<file path="src/rtl/serial_frame_tx.sv">
// serial_frame_tx: serializes one parallel word per handshake into a framed
// single-bit stream: PRE_CYCLES preamble 1s, DATA_W data bits MSB first, then
// GAP_CYCLES 0s that return the line to idle.
//
// Handshake: a word is accepted on a rising edge where the FSM is in IDLE,
// data_valid=1 and data_ready=1. data_ready is a registered output, so
// data_valid is ignored whenever data_ready=0. data_in is sampled only on that
// edge; later changes to data_in do not affect the frame in flight.
//
// Every output comes from a flop. The comb block computes the next state and
// the value each output must show in the next cycle, and a single register
// stage applies both together. state_dbg mirrors the state register so that
// checkers can observe the FSM.
module serial_frame_tx #(
  parameter int DATA_W     = 8,
  parameter int PRE_CYCLES = 2,
  parameter int GAP_CYCLES = 2
) (
  input  logic              clk,
  input  logic              reset_n,
  input  logic [DATA_W-1:0] data_in,
  input  logic              data_valid,
  output logic              data_ready,
  output logic              tx_bit,
  output logic              tx_busy,
  output logic              done,
  output logic [1:0]        state_dbg
);

  // One shared down-counter sized for the longest phase.
  localparam int MAX_PD  = (PRE_CYCLES > DATA_W) ? PRE_CYCLES : DATA_W;
  localparam int MAX_LEN = (MAX_PD > GAP_CYCLES) ? MAX_PD : GAP_CYCLES;
  localparam int CW      = (MAX_LEN < 1) ? 1 : $clog2(MAX_LEN + 1);

  localparam logic [CW-1:0] PRE_LOAD  = CW'(PRE_CYCLES - 1);
  localparam logic [CW-1:0] DATA_LOAD = CW'(DATA_W - 1);
  localparam logic [CW-1:0] GAP_LOAD  = CW'(GAP_CYCLES - 1);

  typedef enum logic [1:0] {
    IDLE     = 2'd0,
    PREAMBLE = 2'd1,
    DATA     = 2'd2,
    GAP      = 2'd3
  } state_t;

  state_t            state_q, state_d;
  logic [CW-1:0]     cnt_q, cnt_d;
  logic [DATA_W-1:0] shreg_q, shreg_d;
  logic              tx_bit_d, tx_busy_d, done_d, data_ready_d;
  logic              accept;

  assign state_dbg = state_q;

  // Next-state, counter, shift register and next-cycle output values.
  always_comb begin
    state_d  = state_q;
    cnt_d    = cnt_q;
    shreg_d  = shreg_q;
    tx_bit_d = 1'b0;
    accept   = (state_q == IDLE) && data_valid && data_ready;

    case (state_q)
      IDLE: begin
        if (accept) begin
          state_d  = PREAMBLE;
          cnt_d    = PRE_LOAD;
          shreg_d  = data_in;
          tx_bit_d = 1'b1;
        end else begin
          cnt_d = '0;
        end
      end
      PREAMBLE: begin
        if (cnt_q == '0) begin
          // The first data bit goes out in the cycle after the last preamble bit.
          state_d  = DATA;
          cnt_d    = DATA_LOAD;
          tx_bit_d = shreg_q[DATA_W-1];
          shreg_d  = shreg_q << 1;
        end else begin
          cnt_d    = cnt_q - 1'b1;
          tx_bit_d = 1'b1;
        end
      end
      DATA: begin
        if (cnt_q == '0) begin
          state_d  = GAP;
          cnt_d    = GAP_LOAD;
          tx_bit_d = 1'b0;
        end else begin
          cnt_d    = cnt_q - 1'b1;
          tx_bit_d = shreg_q[DATA_W-1];
          shreg_d  = shreg_q << 1;
        end
      end
      GAP: begin
        if (cnt_q == '0) begin
          state_d = IDLE;
          cnt_d   = '0;
        end else begin
          cnt_d = cnt_q - 1'b1;
        end
      end
      default: begin
        state_d = IDLE;
        cnt_d   = '0;
        shreg_d = '0;
      end
    endcase

    tx_busy_d    = (state_d != IDLE);
    data_ready_d = (state_d == IDLE);
    // done marks the final gap cycle: the gap phase with the counter at 0.
    done_d       = (state_d == GAP) && (cnt_d == '0);
  end

  // State, datapath and registered outputs; asynchronous reset clears them all.
  always_ff @(posedge clk or negedge reset_n) begin
    if (!reset_n) begin
      state_q    <= IDLE;
      cnt_q      <= '0;
      shreg_q    <= '0;
      tx_bit     <= 1'b0;
      tx_busy    <= 1'b0;
      done       <= 1'b0;
      data_ready <= 1'b0;
    end else begin
      state_q    <= state_d;
      cnt_q      <= cnt_d;
      shreg_q    <= shreg_d;
      tx_bit     <= tx_bit_d;
      tx_busy    <= tx_busy_d;
      done       <= done_d;
      data_ready <= data_ready_d;
    end
  end

endmodule

</file>
<file path="config.mk">
export PLATFORM = asap7
export DESIGN_NAME = serial_frame_tx
export DESIGN_NICKNAME = d
export VERILOG_FILES = /design/src/rtl/serial_frame_tx.sv
export SDC_FILE = /design/constraint.sdc
export NUM_CORES = 1
export LEC_CHECK = 0
export ABC_AREA = 0
export BUFFER_PORTS_ARGS = -buffer_cell BUFx2_ASAP7_75t_R
export CORE_ASPECT_RATIO = 2
export CORE_MARGIN = 1
export CORE_UTILIZATION = 45
export CORNER = WC
export CTS_BUF_LIST = BUFx8_ASAP7_75t_R
export DETAILED_ROUTE_END_ITERATION = 6
export PLACE_DENSITY = 0.67
export SKIP_CTS_REPAIR_TIMING = 1
export SKIP_LAST_GASP = 1
export SYNTH_ARGS = -nofsm -noshare
export SYNTH_HDL_FRONTEND = slang
export SYNTH_SLANG_ARGS = --single-unit
</file>
<file path="constraint.sdc">
# times in ps, capacitances in fF
create_clock -name clk -period 415 [get_ports clk]
set_input_delay 41.5 -clock clk [delete_from_list [all_inputs] [get_ports clk]]
set_output_delay 41.5 -clock clk [all_outputs]
set_load 1 [all_outputs]
</file>
==> results of run 1 <==
==> cell type report <==
type	instances	area (um2)	area share, %
Clock buffer	3	0.525	2.78
Inverter	16	0.802	4.25
Multi-Input combinational cell	59	6.30	33.4
Sequential cell	18	6.82	36.2
Tap cell	58	1.69	8.97
Tie cell	18	0.787	4.18
Timing Repair Buffer	26	1.92	10.2
==> state kept, by name (all words and copies together), names as in the netlist <==
signal	flops
shreg_q	8
cnt_q	4
state_dbg	2
data_ready	1
done	1
tx_bit	1
tx_busy	1
==> per-stage QoR <==
step,instances,instance area [um2],total power (uW)
after global routing,198,18.9,296
after CTS,197,18.8,287
final,198,18.9,285
after global placement,194,18.3,253
after detailed placement,194,18.3,255
after floorplan,118,15.6,238
==> path summary, 6_finish.rpt <==
check	start	to
worst max-delay path	state_dbg[1]	shreg_q[1]
worst min-delay path	reset_n	state_dbg[1]
worst max register to register	state_dbg[1]	shreg_q[1]
worst min register to register	shreg_q[6]	shreg_q[6]
max in group asynchronous	reset_n	cnt_q[1]
min in group clk	data_in[0]	shreg_q[0]
==> kinds of logic (layout without fill, tap and decap cells) <==
group | after synthesis | after routing | synth area share [%]
compound gates | 19 | 19 | 14.0
xor+xnor | 3 | 3 | 3.24
buf+inv | 23 | 45 | 11.2
flops | 18 | 18 | 46.0
other cells | 1 | 18 | 0.295
simple gates | 37 | 37 | 25.3
==> cells in the final DEF, fill, tap and decap left out, drive strengths merged, types with 5 or more instances in the layout <==
cell	n
BUF	29
DFFASRHQN	18
TIEHI	18
INV	16
NAND2	14
AND5	8
OR2	6
AO21	6
AOI21	5
==> layer usage <==
metal  global-route usage, %  up-vias  part of all wire, %
M1                         -      397                    -
M2                      9.75      533                   30
M3                      13.7       40                   59
M4                      1.65       17                  5.2
M5                      3.32        0                  5.6
M6                         0        0                    0
M7                         0        -                    0
==> power by group through the flow <==
stage                     clock network, uW  registers (uW)  logic [uW]
after floorplan                           0            80.2         158
after global placement                    0            79.9         173
after detailed placement                  0            80.3         175
after CTS                              31.7            79.5         176
after global routing                   32.6            80.4         183
final                                  31.2            79.2         175
==> impl_metrics.csv, run 1 <==
group,metric,value,unit
timing,fmax,2660,MHz
drt,drc,0,
global_routing,track_usage,5.91,%
place,place_congestion,0.544,
synthesis,syn-cell-area,14.8,um2
floorplan,dieWidth,6.06,um
global_routing,grt_max_degree,19,
place,dp.final_hpwl,220,um
final_layout,nets,153,
power,power.internal,176,uW
synthesis,yosys.area.top_type,"DFFASRHQNx1",
setup_path,setup.worst_path.class,"flop to flop",
synthesis,synth_common_cells,"DFFASRHQNx1, INVx1, NAND2x1",
timing,fin_crit_sh,90.6,%
timing,timing_hold_violations_final,0,
timing,worst_pin_slew,117,ps
power,p_switching,109,uW
setup_path,worstPathArrival,409,ps
drt,antenna_left,0,
outcome,status,"finished, final reports clean",
timing,rsz0062_at_grt,"false",
drt,via_per_inst,4.98,
timing,max_slew_margin,63.4,%
power,clkPwrFrac,10.9,%
power,switching_share,38.3,%
floorplan,coreArea,31.3,um2
timing,setup_tns,0,ps
final_layout,area_delta_synth_final,27.1,%
timing,slew_violations,0,
timing,setup_viol,0,
synthesis,ys_types,29,
cts,cts_made_buffers,3,
power,power_density,15100,nW/um2
setup_path,reg2reg_depth,6,
timing,clock_skew,2.16,ps
min_path,min_path_type,"input pin to asynchronous set/reset pin",
drt,wl_m4,14,um
drt,m3WireLength,157,um
cts,htreeDepth,1,
drt,wl,268,um
cts,clkSinkCount,18,
power,share_comb_of_total_power,61.3,%
run,drv_cap,0,
drt,wl_m2,80,um
final_layout,antenna_cells,0,
place,io_buffers,16,
cts,clk_latency,62,ps
cts,clk_path_buf_depth,2,
drt,avgRoutedWirePerCell,1.35,um
global_routing,grt_first_pass_wirelength,432,um
synthesis,synth_top_area_share,46.0,%
synthesis,ys.flop_type,"DFFASRHQNx1",
final_layout,layout-drive-gt1-share,38.6,%
setup_path,crit_fanout,8,
synthesis,ys_seq_area_share,46.0,%
cts,cts_tree,"done",
place,pre_cts_slack,41.0,ps
global_routing,grt_pass1_vias,996,
drt,via_count,987,
timing,hold_ws,16.1,ps
setup_path,critPathMaxStageDelay,85,ps
drt,drtIter0Drc,2,
setup_path,crit_chain,"BUFx3 -> NAND2x2 -> AO21x1 -> BUFx2 -> AND5x1 -> AO21x2",
setup_path,regToRegSetupSlack,39,ps
power,leakage,0.154,uW
setup_path,endpoint_kind,"flop",
setup_path,crit_family,"buffers and inverters",
floorplan,die-area,61.3,um2
cts,clk_pin_slew,20,ps
synthesis,avgSynthCellArea,0.147,um2
synthesis,synthCells,101,
floorplan,fp.dieH,10.1,um
setup_path,critPathSlowestCell,"DFFASRHQNx1",
floorplan,rows,29,
cts,cts-root-buf,"BUFx8",
drt,drt-pass1-iter-count,3,
synthesis,synth_area_leaders,"DFFASRHQNx1, NAND2x1, AND5x1",
setup_path,timing.critical_path.buf_inv,2,
synthesis,yosys_warnings,1,
synthesis,yosysMostFrequentCell,"DFFASRHQNx1",
synthesis,synth-seq-cells,18,
timing,layout_setup_ws,39.1,ps
floorplan,start_util,47.4,%
setup_path,cp-start-kind,"flop",
power,ir_drop,0.00349,V
final_layout,final_util,60.3,%
setup_path,path_depth,6,
timing,fin_crit,376,ps
floorplan,ios,17,
synthesis,async_reset_ff_share,100,%
global_routing,grt-ovfl-total,0,
setup_path,critPathRequiredTime,448,ps
power,pwr-share-seq,27.8,%
final_layout,nFillCells,194,
Power figures use the tool's default switching activity.
==> run 2, diff against run 1 <==
--- a/config.mk
+++ b/config.mk
@@ -6,14 +6,13 @@
 export NUM_CORES = 1
 export LEC_CHECK = 0
 export ABC_AREA = 0
-export BUFFER_PORTS_ARGS = -buffer_cell BUFx2_ASAP7_75t_R
 export CORE_ASPECT_RATIO = 2
 export CORE_MARGIN = 1
 export CORE_UTILIZATION = 45
 export CORNER = WC
 export CTS_BUF_LIST = BUFx8_ASAP7_75t_R
 export DETAILED_ROUTE_END_ITERATION = 6
-export PLACE_DENSITY = 0.67
+export DONT_BUFFER_PORTS = 1
 export SKIP_CTS_REPAIR_TIMING = 1
 export SKIP_LAST_GASP = 1
 export SYNTH_ARGS = -nofsm -noshare
==> constraint.sdc (replaced) <==
# times in ps, capacitances in fF
create_clock -name clk -period 351 [get_ports clk]
set_input_delay 35.1 -clock clk [delete_from_list [all_inputs] [get_ports clk]]
set_output_delay 35.1 -clock clk [all_outputs]
set_load 1 [all_outputs]
==> impl_metrics.csv, run 2 (synthesis results as in run 1) <==
group,metric,value,unit
outcome,status,"finished, final reports clean",
setup_path,critPathRequiredTime,385,ps
timing,slew_violations,0,
final_layout,regArea,6.82,um2
floorplan,rows,29,
power,power_density,19300,nW/um2
drt,via_count,1001,
final_layout,regMostFlops,"shreg_q",
final_layout,area_delta_synth_final,33.3,%
cts,clk_path_buf_depth,2,
cts,cts_made_buffers,3,
timing,max_slew_margin,62.0,%
setup_path,endpoint_kind,"flop",
power,power.total,382,uW
cts,cts-root-buf,"BUFx8",
cts,clk_pin_slew,22,ps
run,drv_cap,0,
drt,wl,276,um
timing,setup_viol,0,
cts,htreeDepth,1,
final_layout,nFillCells,195,
final_layout,layout-drive-gt1-share,39.7,%
setup_path,crit_fanout,5,
place,pre_cts_slack,-1.88,ps
global_routing,track_usage,5.92,%
drt,avgRoutedWirePerCell,1.42,um
global_routing,grt_first_pass_wirelength,429,um
timing,fmax,2870,MHz
global_routing,grt-ovfl-total,0,
final_layout,final_cell_mix,"DFFASRHQNx1, TIEHIx1, BUFx2",
timing,worst_pin_slew,122,ps
floorplan,dieWidth,6.06,um
setup_path,cp-start-kind,"flop",
timing,layout_setup_ws,3.00,ps
timing,clock_skew,2.69,ps
place,io_buffers,0,
final_layout,final_util,63.2,%
global_routing,grt_max_degree,19,
timing,fin_crit_sh,99.1,%
setup_path,worstPathArrival,382,ps
floorplan,fp.dieH,10.1,um
floorplan,ios,17,
cts,clk_latency,63,ps
drt,drc,0,
drt,antenna_left,0,
power,ir_drop,0.00507,V
setup_path,setup.worst_path.class,"flop to flop",
cts,cts_tree,"done",
global_routing,grt_pass1_vias,956,
drt,via_per_inst,5.16,
timing,setup_tns,0,ps
place,place_congestion,0.511,
timing,timing_hold_violations_final,0,
final_layout,largest_reg_flops,8,
drt,drt-pass1-iter-count,2,
drt,drtIter0Drc,10,
timing,fin_crit,348,ps
final_layout,antenna_cells,0,
floorplan,die-area,61.3,um2
min_path,min_path_type,"input pin to asynchronous set/reset pin",
place,dp.final_hpwl,210,um
final_layout,multiInputGateArea,7.19,um2
power,leakage,0.165,uW
floorplan,coreArea,31.3,um2
floorplan,start_util,47.4,%
final_layout,nets,148,
cts,clkSinkCount,18,
run 2: cell types whose count changed in the layout (fill, tap and decap cells not counted), moves of 3 or more:
cell	before	now
BUFx6f	0	4
AND5x1	8	5
BUFx2	24	14
AND5x2	0	3
run 2: worst max-delay path: stages, from the launching register on:
cell         delay, ps
DFFASRHQNx1         96
BUFx6f              41
XOR2x2              62
OR2x2               35
AND5x2              57
AO21x2              26
run 2: final timing paths:
kind	cells after the start	end	slack, ps	startpoint
worst max-delay path	5	shreg_q[4]	3	state_dbg[1]
worst min-delay path	2	shreg_q[5]	9	reset_n
worst max register to register	5	shreg_q[4]	3	state_dbg[1]
worst min register to register	1	shreg_q[5]	87	shreg_q[5]
max in group asynchronous	2	state_dbg[0]	311	reset_n
min in group clk	2	shreg_q[0]	19	data_in[0]
run 2: area by class of cell:
cell class	count	share of cell area [%]
Timing Repair Buffer	20	9.00
Tap cell	58	8.55
Clock buffer	4	3.54
Tie cell	18	3.98
Multi-Input combinational cell	60	36.4
Inverter	16	4.06
Sequential cell	18	34.5
run 2: metrics by stage:
stage | instances | area (um2) | hold slack [ps]
global route | 194 | 19.8 | 11.8
global placement | 182 | 18.3 | 7.31
CTS | 186 | 19.0 | -62.7
floorplan | 118 | 16.3 | 6.85
finish | 194 | 19.8 | 8.77
detailed placement | 182 | 18.3 | 7.34
run 2: power by group:
part / internal (uW) / switching (uW)
combinational: 127 / 116
clock: 30.2 / 15.3
sequential: 80.7 / 11.9
total: 238 / 143
run 2: per-layer routing:
layer  up-vias  global-route usage [%]  wire length [um]
M1         386                       -                 -
M3          39                    12.8               148
M6           0                       0                 0
M2         566                    10.6                95
M7           -                       0                 0
M4          10                    2.58                21
M5           0                    2.77                10
==> run 3, diff against run 2 <==
--- a/config.mk
+++ b/config.mk
@@ -13,6 +13,7 @@
 export CTS_BUF_LIST = BUFx8_ASAP7_75t_R
 export DETAILED_ROUTE_END_ITERATION = 6
 export DONT_BUFFER_PORTS = 1
+export SETUP_SLACK_MARGIN = 40.0
 export SKIP_CTS_REPAIR_TIMING = 1
 export SKIP_LAST_GASP = 1
 export SYNTH_ARGS = -nofsm -noshare
==> impl_metrics.csv, run 3 (synthesis results as in run 1) <==
group,metric,value,unit
outcome,status,"finished, final reports clean",
place,io_buffers,0,
drt,drc,0,
drt,via_per_inst,5.15,
global_routing,grt_pass1_vias,1014,
global_routing,grt_max_degree,19,
timing,setup_tns,0,ps
run,drv_cap,0,
timing,max_slew_margin,61.3,%
drt,drt-pass1-iter-count,2,
power,power.total,394,uW
timing,fin_crit_sh,95.4,%
setup_path,cp-start-kind,"flop",
setup_path,critPathRequiredTime,383,ps
drt,wl,288,um
drt,via_count,1036,
setup_path,regToRegSetupSlack,16,ps
timing,hold_ws,11.2,ps
cts,clk_latency,62,ps
final_layout,area_delta_synth_final,37.3,%
final_layout,multiInputGateArea,7.28,um2
cts,clk_path_buf_depth,2,
floorplan,rows,29,
cts,clk_pin_slew,20,ps
timing,layout_setup_ws,16.1,ps
final_layout,layout-drive-gt1-share,42.0,%
floorplan,die-area,61.3,um2
timing,setup_viol,0,
power,ir_drop,0.00645,V
setup_path,crit_chain,"BUFx6f -> XOR2x2 -> BUFx3 -> NAND2x1 -> AND5x1 -> AOI21x1",
cts,clkSinkCount,18,
min_path,min_path_type,"input pin to asynchronous set/reset pin",
final_layout,nets,156,
timing,slew_violations,0,
cts,cts_tree,"done",
global_routing,track_usage,6.01,%
timing,worst_pin_slew,124,ps
final_layout,regMostFlops,"shreg_q",
power,power_density,19400,nW/um2
place,pre_cts_slack,6.72,ps
setup_path,crit_fanout,6,
floorplan,ios,17,
setup_path,critPathMaxStageDelay,93,ps
final_layout,finalNonFillerCells,201,
timing,fin_crit,335,ps
power,leakage,0.175,uW
place,dp.final_hpwl,218,um
cts,htreeDepth,1,
global_routing,grt_first_pass_wirelength,446,um
floorplan,coreArea,31.3,um2
final_layout,largest_reg_flops,8,
place,placed_cells,187,
cts,cts-root-buf,"BUFx8",
place,place_congestion,0.508,
final_layout,nFillCells,182,
drt,drtIter0Drc,3,
drt,avgRoutedWirePerCell,1.43,um
global_routing,grt-ovfl-total,0,
cts,cts_made_buffers,3,
final_layout,antenna_cells,0,
final_layout,final_cell_mix,"DFFASRHQNx1, TIEHIx1, BUFx2",
floorplan,fp.dieH,10.1,um
setup_path,critPathSlowestCell,"DFFASRHQNx1",
drt,antenna_left,0,
timing,fmax,2990,MHz
setup_path,worstPathArrival,367,ps
setup_path,endpoint_kind,"flop",
floorplan,start_util,47.4,%
final_layout,regArea,6.82,um2
timing,clock_skew,2.18,ps
timing,timing_hold_violations_final,0,
timing,rsz0062_at_grt,"true",
floorplan,dieWidth,6.06,um
setup_path,setup.worst_path.class,"flop to flop",
[run 3: cell types whose count changed in the layout (fill, tap and decap cells not counted), sizes merged]
cell	delta
BUF	+6
NAND2	+1
[run 3: path summary, 6_finish.rpt]
| kind | startpoint | to | cells past startpoint |
|---|---|---|---|
| min reg2reg | shreg_q[2] | shreg_q[2] | 1 |
| max reg2reg | state_dbg[1] | shreg_q[5] | 6 |
| max in group asynchronous | reset_n | state_dbg[0] | 2 |
| min in group clk | data_in[0] | shreg_q[0] | 2 |
| min | reset_n | done | 2 |
| max | state_dbg[1] | shreg_q[5] | 6 |
[run 3: through the flow]
stage	instance area (um2)	utilization, %
finish	20.4	65.1
floorplan	16.4	-
detailed placement	18.8	60.0
global route	20.4	65.1
global placement	18.8	60.0
CTS	19.3	61.6
[run 3: area by class of cell]
type                            instances  share of cell area (%)
Inverter                               16                    3.94
Clock buffer                            3                    2.58
Multi-Input combinational cell         61                    35.7
Timing Repair Buffer                   27                    12.0
Sequential cell                        18                    33.5
Tap cell                               58                    8.31
Tie cell                               18                    3.87
[run 3: power by group]
| part | switching (uW) | leakage [uW] | internal [uW] |
|---|---|---|---|
| combinational | 121 | 0.122 | 144 |
| clock | 14.1 | 0.00990 | 22.7 |
| sequential | 11.9 | 0.0426 | 80.7 |
| total | 147 | 0.175 | 247 |
[run 3: critical path: cells and delay by family (launching register included)]
family / cells / cell delay (ps)
buffers and inverters: 2 / 76
AND/OR/NAND/NOR: 2 / 53
flip-flops: 1 / 93
AO/OA/AOI/OAI: 1 / 19
XOR/XNOR: 1 / 63
[run 3: layer usage]
layer  global-route usage [%]  wire [um]  part of all wire, %
M6                          0          0                    0
M7                          0          0                    0
M2                       9.86         87                   30
M4                       2.51         25                  8.7
M5                       2.49          9                  3.1
M3                       14.1        164                   57
